[src/rtl/skinny_input_loader.sv]
// Purpose: byte-serial loader that assembles a Skinny-128-384 block (128b plaintext + 384b tweakey).
// Latency: one beat per cycle; blk_valid rises the cycle after the last beat (48 beats, or 16 when reusing the key).
// Backpressure: block held frozen until blk_ready; beats offered during HOLD are dropped with a protocol_err pulse.
// Optional feature macro: SKINNY_LOADER_REUSE_TK_EN (16-beat blocks that keep the previously loaded tweakey).
module skinny_input_loader #(
    parameter int PT_BYTES = 16,
    parameter int TK_BYTES = 48
) (
    input  logic         clock,
    input  logic         reset,
    input  logic         load,
    input  logic [7:0]   plaintext,
    input  logic [7:0]   tweakey,
    input  logic         reuse_key,
    input  logic         clear,
    output logic         load_ready,
    output logic [5:0]   load_count,
    output logic         blk_valid,
    input  logic         blk_ready,
    output logic [127:0] pt_out,
    output logic [383:0] tk_out,
    output logic         protocol_err
);

    localparam logic [5:0] PT_LAST = 6'(PT_BYTES - 1);
    localparam logic [5:0] TK_LAST = 6'(TK_BYTES - 1);

    typedef enum logic {
        COLLECT = 1'b0,
        HOLD    = 1'b1
    } state_t;

    state_t      state;
    logic        tk_loaded;   // a complete tweakey is present in tk_out
    logic        reuse_blk;   // current block was started in key-reuse mode

    logic [6:0]  pt_base;
    logic [8:0]  tk_base;
    logic        reuse_now;
    logic        is_reuse;
    logic        last_beat;

    assign load_ready = (state == COLLECT);
    assign blk_valid  = (state == HOLD);

    // Byte placement (first byte lands in the MSB) and block-length decode for the current beat
    always_comb begin
        pt_base   = {4'(PT_LAST[3:0] - load_count[3:0]), 3'b000};
        tk_base   = {6'(TK_LAST - load_count), 3'b000};
`ifdef SKINNY_LOADER_REUSE_TK_EN
        reuse_now = reuse_key && tk_loaded;
`else
        reuse_now = 1'b0;
`endif
        // reuse_key only counts on the first beat; later beats follow the latched decision
        is_reuse  = (load_count == 6'd0) ? reuse_now : reuse_blk;
        last_beat = is_reuse ? (load_count == PT_LAST) : (load_count == TK_LAST);
    end

`ifndef SKINNY_LOADER_REUSE_TK_EN
    logic unused_cfg;
    assign unused_cfg = reuse_key ^ tk_loaded;
`endif

    // COLLECT/HOLD state machine with the data registers it fills
    always_ff @(posedge clock) begin
        if (reset) begin
            state        <= COLLECT;
            load_count   <= 6'd0;
            pt_out       <= '0;
            tk_out       <= '0;
            protocol_err <= 1'b0;
            tk_loaded    <= 1'b0;
            reuse_blk    <= 1'b0;
        end else begin
            protocol_err <= 1'b0;
            if (clear) begin
                // abort: data registers are left as-is and simply overwritten by the next load
                state      <= COLLECT;
                load_count <= 6'd0;
                tk_loaded  <= 1'b0;
                reuse_blk  <= 1'b0;
            end else begin
                case (state)
                    COLLECT: begin
                        if (load) begin
                            if (load_count < 6'(PT_BYTES)) begin
                                pt_out[pt_base +: 8] <= plaintext;
                            end
                            if (!is_reuse) begin
                                tk_out[tk_base +: 8] <= tweakey;
                            end
                            if (load_count == 6'd0) begin
                                reuse_blk <= reuse_now;
                            end
                            if (last_beat) begin
                                load_count <= 6'd0;
                                state      <= HOLD;
                                if (!is_reuse) begin
                                    tk_loaded <= 1'b1;
                                end
                            end else begin
                                load_count <= load_count + 6'd1;
                            end
                        end
                    end
                    HOLD: begin
                        if (load) begin
                            protocol_err <= 1'b1;
                        end
                        if (blk_ready) begin
                            state <= COLLECT;
                        end
                    end
                    default: state <= COLLECT;
                endcase
            end
        end
    end

endmodule

[config.mk]
export PLATFORM = ihp-sg13g2
export DESIGN_NAME = skinny_input_loader
export DESIGN_NICKNAME = d
export VERILOG_FILES = /design/src/rtl/skinny_input_loader.sv
export SDC_FILE = /design/constraint.sdc
export NUM_CORES = 1
export LEC_CHECK = 0
export ABC_AREA = 1
export BUFFER_PORTS_ARGS = -buffer_cell sg13g2_buf_2
export CAP_MARGIN = 15
export CORE_UTILIZATION = 48
export CTS_BUF_LIST = sg13g2_buf_4
export CTS_CLUSTER_SIZE = 4
export DETAILED_ROUTE_END_ITERATION = 7
export PLACE_DENSITY_LB_ADDON = 0.2
export SLEW_MARGIN = 5
export SYNTH_ARGS = -nofsm -noshare
export SYNTH_HDL_FRONTEND = slang
export SYNTH_SLANG_ARGS = --single-unit
[constraint.sdc]
create_clock -name clock -period 1.4 [get_ports clock]
set_input_delay 0.14 -clock clock [delete_from_list [all_inputs] [get_ports clock]]
set_output_delay 0.14 -clock clock [all_outputs]
set_load 0.01 [all_outputs]
==> impl_metrics.env, run 1 <==
export IMPL_syn_avg_cell_area_sq_um=16.3
export IMPL_numCtsBuffers=180
export IMPL_fin_nets=4279
export IMPL_wl_microns=135000
export IMPL_slew_violations=0
export IMPL_drt_pass1_iterations=5
export IMPL_vias=23751
export IMPL_io_pins=543
export IMPL_wl_per_cell_microns=31.6
export IMPL_dp_cells=3962
export IMPL_fin_crit_ns=1.66
export IMPL_min_from="tweakey[5]"
export IMPL_grt_usage_pct=14.8
export IMPL_clock_path_buffers=4
export IMPL_finalHoldViolations=0
export IMPL_yosysUniqueCellTypes=29
export IMPL_power_per_cell_area_nw_per_um2=482
export IMPL_final_util_pct=70.4
export IMPL_critPathKind="register to register"
export IMPL_path_clk_slew_ns=0.04
export IMPL_cpMostUsedCell="buf_1"
export IMPL_tritoncts="done"
export IMPL_start_util_pct=48.4
export IMPL_ys_seq_area_share_pct=58.9
export IMPL_num_rows=79
export IMPL_grt_pass1_vias=23391
export IMPL_n_antenna_cell=0
export IMPL_die_w_microns=335
export IMPL_internal_power_mw=25.4
export IMPL_synth_area_sq_um=43300
export IMPL_end_kind="register"
export IMPL_cts_root_buf="buf_4"
export IMPL_drc=0
export IMPL_insertion_delay_ns=0.60
export IMPL_final_cells=4265
export IMPL_via_per_inst=5.57
export IMPL_synthCells=2651
export IMPL_seqPwrFrac_pct=66.4
export IMPL_setup_viol=392
export IMPL_clkPwrFrac_pct=29.3
export IMPL_io_buffers=541
export IMPL_layout_common_cells="623 x buf_2, 521 x tiehi, 518 x dfrbpq_1"
export IMPL_swShare_pct=16.6
export IMPL_ant_nets=0
export IMPL_post_dp_hpwl_microns=104000
export IMPL_syn_to_final_growth_pct=45.7
export IMPL_worstMarginPinSlew_ns=0.402
export IMPL_drtIter0Drc=1700
export IMPL_drv_fanout=1
export IMPL_worstSetupStartpointType="register"
export IMPL_hp_class="input port to register"
export IMPL_setup_ws_ns=-0.256
export IMPL_worst_ir_drop_vdd_mv=25.6
export IMPL_num_tap_cells=0
export IMPL_maxCapViolCount=0
export IMPL_critPathBufInv=12
export IMPL_power_leakage_nw=2100
export IMPL_cp_startpoint="load_count[0]"
export IMPL_netSwitchingPower_mw=5.05
export IMPL_fp_dieH_microns=335
export IMPL_cts_sinks=521
export IMPL_relSlewSlack_pct=84.0
export IMPL_worst_ep_arrival_time_ns=2.14
export IMPL_violations="fanout limit, setup timing"
export IMPL_fmax_mhz=604
export IMPL_fin_skew_ns=0.0248
export IMPL_mostFrequentLayoutCell="buf_2"
export IMPL_fin_crit_sh_pct=118
export IMPL_htreeDepth=5
export IMPL_crit_fanout=5
export IMPL_slowest_stage="dfrbpq_2"
export IMPL_required_ns=1.88
export IMPL_gr_total_overflow=0
export IMPL_r2r_start="load_count[0]"
export IMPL_worst_path_largest_cell_delay_ns=0.21
export IMPL_drive_above_1_share_pct=40.6
export IMPL_gp_congestion=0.575
export IMPL_ys_ff_latch=521
export IMPL_grt_start_max_net_pins=17
export IMPL_antenna_found_initial=1
export IMPL_p_total_mw=30.4
export IMPL_grt_setup_unrepaired="yes"
export IMPL_power_frac_comb_pct=4.3
export IMPL_ys_warn_count=1
export IMPL_grt_pass1_wl_microns=188000
export IMPL_cp_top_family="buffers and inverters"
export IMPL_status="complete, but fails checks"
export IMPL_core_sq_um=89600
export IMPL_dieArea_sq_um=112000
export IMPL_cp_cell_sequence="nand2_2 -> nor2b_2 -> nand2_2 -> buf_8 -> inv_4 -> nand3_1 -> buf_1 -> buf_1 -> buf_1 -> buf_2 -> buf_1 -> buf_1 -> buf_1 -> buf_1 -> buf_1 -> buf_1 -> nor2_2 -> nor3_2"
[per-stage QoR]
stage,setup WS [ns],hold WS [ns],setup TNS [ns],cell area (sq um)
4_1_cts,-0.0983,0.0979,-12.21,60100
3_5_place_dp,-0.190,0.280,-24.07,54800
3_3_place_gp,-0.171,0.273,-10.38,54800
6_report,-0.256,0.156,-34.32,63100
2_1_floorplan,-0.0149,0.232,-0.174,47100
5_1_grt,-0.300,0.0793,-69.29,63100
[sequential cells by signal, indices dropped and copies added, names as in the netlist]
name          count
load_count        6
blk_valid         1
protocol_err      1
pt_out          128
reuse_blk         1
tk_out          384
[kinds of logic (layout without fill, tap and decap cells)]
group                     Yosys count  in the layout  share of synthesized area (%)
buffers and inverters             427           1521                           8.29
other                               1            521                         0.0168
and+or+nand+nor                  1255           1255                           23.3
xor gates and xnor gates            1              1                         0.0335
AOI/OAI and AO/OA                 446            446                           9.44
DFF                               521            521                           58.9
[worst paths after layout]
check	depth (start not counted)	endpoint	slack (ns)
max	18	load_count[5]	-0.26
min	4	tk_out[261]	0.16
max reg2reg	18	load_count[5]	-0.26
min reg2reg	2	tk_out[6]	0.29
[cell type report]
class                   count  area [sq um]
inverters                 212          1690
repair buffers           1119         12400
flip-flops and latches    521         25500
fillers                  4139         26500
clock inverters             7          39.9
clock buffers             183          2660
multi-input cells        1702         17000
tie cells                 521          3780
[metal layers]
metal	vias to the layer above	track usage (%)	wire length, microns
Metal5	-	0.150	440
Metal1	11645	-	-
Metal3	823	23.5	58700
Metal4	22	0.783	7090
Metal2	11261	36.2	68700
[cells in the mapped netlist (all sizes together)]
| library cell | number | area share [%] |
|---|---|---|
| and2 | 5 | 0.10 |
| nand3 | 32 | 0.67 |
| buf | 215 | 5.1 |
| nand2 | 291 | 5.0 |
| nand2b | 16 | 0.34 |
| dfrbpq | 521 | 59 |
| nand4 | 7 | 0.18 |
| nor4 | 3 | 0.10 |
| nor2 | 608 | 10 |
| nor2b | 36 | 0.77 |
| xnor2 | 1 | 0.034 |
| nor3 | 257 | 5.6 |
| inv | 212 | 3.1 |
| o21ai | 171 | 3.6 |
| a21oi | 275 | 5.9 |
| tiehi | 1 | 0.017 |
[worst min-delay path: stages]
cell	delay [ns]
dlygate4sd3_1	0.35
buf_2	0.09
o21ai_1	0.06
a21oi_1	0.04
[power by group through the flow]
stage               registers [mW]  logic [mW]  clock network (mW)
global route                  20.2        1.39                9.55
CTS                           20.2        1.14                8.84
detailed placement            20.4        1.02                   0
global placement              20.4        1.01                   0
floorplan                     20.4       0.554                   0
finish                        20.2        1.29                8.91
[repair_timing]
action | in CTS | in global routing
pin swaps | 82 | 191
hold buffers | 21 | 0
resized for setup | 350 | 485
setup endpoints to repair | 379 | 470
setup buffers | 68 | 42
hold endpoints to repair | 149 | 0
Power figures use the tool's default switching activity.
==> inputs of run 2 (changes only) <==
- PLACE_DENSITY: unset -> 0.73
- PLACE_DENSITY_LB_ADDON: 0.2 -> unset
- clock period: 1.4 -> 2.1 ns (I/O delays scaled with it)
==> impl_metrics.env, run 2 (synthesized netlist as in run 1, its figures left out) <==
export IMPL_n_antenna_cell=0
export IMPL_hp_class="input port to register"
export IMPL_critPathBufInv=5
export IMPL_fin_crit_ns=1.99
export IMPL_tritoncts="done"
export IMPL_grt_pass1_wl_microns=175000
export IMPL_r2r_start="load_count[0]"
export IMPL_worstMarginPinSlew_ns=0.489
export IMPL_setup_ws_ns=0.107
export IMPL_drt_pass1_iterations=5
export IMPL_drtIter0Drc=1534
export IMPL_gp_congestion=0.581
export IMPL_num_tap_cells=0
export IMPL_syn_to_final_growth_pct=26.5
export IMPL_wl_microns=124000
export IMPL_area_sequential_sq_um=25500
export IMPL_die_w_microns=335
export IMPL_ant_nets=0
export IMPL_grt_start_max_net_pins=17
export IMPL_via_per_inst=5.56
export IMPL_vias=22021
export IMPL_largest_register_ffs=384
export IMPL_worst_path_largest_cell_delay_ns=0.28
export IMPL_fin_skew_ns=0.0299
export IMPL_io_pins=543
export IMPL_r2r_end="tk_out[82]"
export IMPL_reg_top3="tk_out x384, pt_out x128, load_count x6"
export IMPL_power_per_cell_area_nw_per_um2=365
export IMPL_maxCapViolCount=0
export IMPL_numCtsBuffers=180
export IMPL_worstSetupStartpointType="register"
export IMPL_grt_pass1_vias=21668
export IMPL_nFillCells=4804
export IMPL_fin_nets=3980
export IMPL_start_util_pct=48.4
export IMPL_cts_root_buf="buf_4"
export IMPL_drc=0
export IMPL_layout_common_cells="569 x buf_2, 567 x nor2_1, 521 x dfrbpq_1, 521 x tiehi, 271 x nand2_1"
export IMPL_setup_viol=0
export IMPL_htreeDepth=5
export IMPL_multi_input_area_sq_um=14200
export IMPL_min_path_cells=4
export IMPL_cts_sinks=521
export IMPL_violations="fanout limit"
export IMPL_min_from="plaintext[3]"
export IMPL_dr_wl_metal3_microns=58900
export IMPL_antenna_found_initial=0
export IMPL_cp_cell_sequence="inv_1 -> nor3_2 -> inv_1 -> nor2_1 -> inv_1 -> nor2_1 -> nor2b_1 -> buf_8 -> inv_4 -> nor2_1 -> nor3_1"
export IMPL_dieArea_sq_um=112000
export IMPL_mostFrequentLayoutCell="buf_2"
export IMPL_critical_path_depth=11
export IMPL_slowest_stage="nor2b_1"
export IMPL_fp_dieH_microns=335
export IMPL_cts_setup_buffers=0
export IMPL_final_cell_area_sq_um=54800
export IMPL_path_clk_slew_ns=0.04
export IMPL_relSlewSlack_pct=80.5
export IMPL_fin_crit_sh_pct=94.9
export IMPL_critPathKind="register to register"
export IMPL_wl_metal2_microns=59300
export IMPL_post_dp_hpwl_microns=98800
export IMPL_wl_per_cell_microns=31.3
export IMPL_worst_ir_drop_vdd_mv=9.39
export IMPL_core_sq_um=89600
export IMPL_worst_ep_arrival_time_ns=2.47
export IMPL_clock_path_buffers=4
export IMPL_whs_endpoint="pt_out[43]"
export IMPL_power_leakage_nw=2410
export IMPL_ff2ff_path_depth=11
export IMPL_num_rows=79
export IMPL_grt_setup_unrepaired="yes"
export IMPL_regMostFlops="tk_out"
export IMPL_final_util_pct=61.2
export IMPL_dp_cells=3755
export IMPL_gr_total_overflow=0
export IMPL_crit_fanout=8
export IMPL_required_ns=2.57
export IMPL_fmax_mhz=502
export IMPL_io_buffers=541
export IMPL_route_metal4_wl_microns=5690
export IMPL_finalHoldViolations=0
export IMPL_place_ws_ns=0.114
export IMPL_insertion_delay_ns=0.61
export IMPL_place_area_sq_um=51800
export IMPL_end_kind="register"
export IMPL_final_cells=3961
export IMPL_cp_top_family="simple AND/OR/NAND/NOR gates"
export IMPL_status="complete, but fails checks"
export IMPL_slew_violations=0
export IMPL_reg2reg_slack_ns=0.11
export IMPL_grt_usage_pct=14.1
export IMPL_drive_above_1_share_pct=22.4
export IMPL_drv_fanout=1
-- run 2: what timing repair did --
action,in CTS,in global routing
gates resized for setup,0,12
hold buffers,21,0
setup endpoints to repair,0,65
endpoints found under the hold margin,88,0
-- run 2: layer usage --
| metal | global-route usage, % | up-vias | share of wire, % |
|---|---|---|---|
| Metal1 | - | 11016 | - |
| Metal2 | 32.8 | 10300 | 48 |
| Metal3 | 23.8 | 692 | 48 |
| Metal4 | 0.410 | 13 | 4.6 |
| Metal5 | 0 | - | 0.098 |
-- run 2: worst max-delay path by stage --
stage / from / end
floorplan: load_count[1] / tk_out[137]
global placement: load_count[0] / tk_out[344]
global route: load_count[0] / tk_out[19]
CTS: load_count[0] / tk_out[83]
detailed placement: load_count[0] / tk_out[83]
finish: load_count[0] / tk_out[82]
-- run 2: layout make-up --
cell class	instances	area share, %
repair buffers	820	13.2
inverters	212	2.49
clock buffers	183	4.85
multi-input cells	1702	26.0
flip-flops and latches	521	46.6
clock inverters	2	0.0232
tie cells	521	6.90
-- run 2: metrics by stage --
step / total power [mW] / setup TNS, ns / hold slack (ns)
global placement: 14.2 / 0 / 0.274
global route: 20.5 / -0.386 / 0.129
finish: 20.0 / 0 / 0.215
detailed placement: 14.2 / 0 / 0.277
floorplan: 14.0 / 0 / 0.264
CTS: 20.0 / 0 / 0.155
-- run 2: worst reg2reg max path: stages, from the launching register on --
cell and delay [ns]:
dfrbpq_1 0.26, inv_1 0.13, nor3_2 0.27, inv_1 0.21, nor2_1 0.13, inv_1 0.16
nor2_1 0.08, nor2b_1 0.28, buf_8 0.16, inv_4 0.05, nor2_1 0.07, nor3_1 0.05
-- run 2: power by group --
group	switching [mW]	internal, mW
combinational	0.514	0.140
clock	2.73	3.19
sequential	0.0149	13.4
total	3.26	16.8
==> inputs of run 3 (changes only) <==
- CELL_PAD_IN_SITES_DETAIL_PLACEMENT: unset -> 1
- CELL_PAD_IN_SITES_GLOBAL_PLACEMENT: unset -> 2
- CORE_UTILIZATION: 48 -> 39
- PLACE_DENSITY: 0.73 -> unset
- PLACE_DENSITY_LB_ADDON: unset -> 0.1
==> impl_metrics.env, run 3 (synthesized netlist as in run 1, its figures left out) <==
export IMPL_status="complete, but fails checks"
export IMPL_violations="fanout limit"
export IMPL_worst_ep_arrival_time_ns=2.48
export IMPL_worstSetupStartpointType="register"
export IMPL_layout_common_cells="573 x buf_2, 566 x nor2_1, 521 x tiehi"
export IMPL_grt_util_metal4_pct=0.222
export IMPL_grt_usage_pct=13.0
export IMPL_drtIter0Drc=1140
export IMPL_dieArea_sq_um=136000
export IMPL_place_ws_ns=-0.0698
export IMPL_syn_to_final_growth_pct=27.6
export IMPL_num_rows=87
export IMPL_hold_slack_ns=0.167
export IMPL_fin_crit_ns=2.03
export IMPL_die_w_microns=368
export IMPL_vias=21595
export IMPL_slew_violations=0
export IMPL_busiest_layer="Metal2"
export IMPL_crit_fanout=8
export IMPL_power_leakage_nw=3240
export IMPL_relSlewSlack_pct=76.7
export IMPL_grt_pass1_wl_microns=196000
export IMPL_gr_total_overflow=0
export IMPL_finalHoldViolations=0
export IMPL_fin_skew_ns=0.0247
export IMPL_required_ns=2.55
export IMPL_fp_dieH_microns=368
export IMPL_nFillCells=7719
export IMPL_power_per_cell_area_nw_per_um2=364
export IMPL_numCtsBuffers=180
export IMPL_maxCapViolCount=0
export IMPL_setup_tns_ns=0
export IMPL_drc=0
export IMPL_use_metal3_pct=20.9
export IMPL_largest_register_ffs=384
export IMPL_fin_crit_sh_pct=96.7
export IMPL_reg_top3="tk_out x384, pt_out x128, load_count x6"
export IMPL_start_util_pct=39.6
export IMPL_io_pins=543
export IMPL_regMostFlops="tk_out"
export IMPL_fin_nets=4014
export IMPL_ant_nets=0
export IMPL_antenna_found_initial=2
export IMPL_via_per_inst=5.40
export IMPL_post_dp_hpwl_microns=111000
export IMPL_final_util_pct=50.5
export IMPL_tritoncts="done"
export IMPL_end_kind="register"
export IMPL_grt_pass1_vias=23188
export IMPL_worstMarginPinSlew_ns=0.584
export IMPL_metal2_usage_pct=31.7
export IMPL_path_clk_slew_ns=0.04
export IMPL_setup_viol=0
export IMPL_hp_class="input port to register"
export IMPL_clock_path_buffers=4
export IMPL_htreeDepth=5
export IMPL_drv_fanout=1
export IMPL_worst_ir_drop_vdd_mv=5.60
export IMPL_insertion_delay_ns=0.61
export IMPL_cts_root_buf="buf_4"
export IMPL_drt_pass1_iterations=4
export IMPL_core_sq_um=109000
export IMPL_wl_per_cell_microns=34.5
export IMPL_num_tap_cells=0
export IMPL_fmax_mhz=492
export IMPL_cts_sinks=521
export IMPL_mostFrequentLayoutCell="buf_2"
export IMPL_io_buffers=541
export IMPL_wl_microns=138000
export IMPL_critPathKind="register to register"
export IMPL_p_total_mw=20.1
export IMPL_drive_above_1_share_pct=22.9
export IMPL_gp_congestion=0.574
export IMPL_grt_start_max_net_pins=17
export IMPL_setup_ws_ns=0.0690
==> run 3: final timing paths <==
path         cells after the start          start  slack (ns)      endpoint
max                             11  load_count[1]        0.07   tk_out[279]
min                              4           load        0.17  protocol_err
max reg2reg                     11  load_count[1]        0.07   tk_out[279]
min reg2reg                      2    pt_out[100]        0.29   pt_out[100]
==> run 3: stage by stage <==
step,area [sq um],cells
finish,55300,3996
global route,55300,3995
CTS,55100,3978
detailed placement,52000,3772
global placement,52000,3772
floorplan,47100,3171
==> run 3: final cells by class <==
| type | instances | area (sq um) | share of cell area, % |
|---|---|---|---|
| flip-flops and latches | 521 | 25500 | 46.2 |
| multi-input cells | 1702 | 14300 | 25.8 |
| repair buffers | 854 | 7670 | 13.9 |
| tie cells | 521 | 3780 | 6.84 |
| clock buffers | 183 | 2660 | 4.81 |
| inverters | 212 | 1360 | 2.47 |
| clock inverters | 2 | 12.7 | 0.0230 |
| diodes | 1 | 5.44 | 0.00985 |
==> run 3: power breakdown <==
group          internal [mW]  total [mW]  switching, mW
Combinational          0.161       0.704          0.543
Clock                   3.19        5.95           2.76
Sequential              13.4        13.5         0.0159
Total                   16.8        20.1           3.32
==> run 3: routing by layer <==
metal   part of all wire [%]  wire, microns
Metal5                 0.068             93
Metal2                    53          73500
Metal4                   2.0           2780
Metal3                    45          61400
==> run 3: timing repair <==
action | 4_1_cts | 5_1_grt
endpoints found under the hold margin | 90 | 0
endpoints found under the setup margin | 21 | 247
gates resized for setup | 3 | 17
hold buffers | 21 | 0
setup buffers | 0 | 17
pin swaps | 0 | 5
==> run 3: worst max-delay path, stage by stage, from the launching register on <==
cell	delay [ns]
dfrbpq_2	0.25
nand2_2	0.12
nor2b_2	0.11
nand2_2	0.17
buf_1	0.12
xnor2_1	0.17
buf_1	0.14
nor2_1	0.14
nor2b_1	0.27
buf_1	0.23
nand2_1	0.08
a21oi_1	0.09
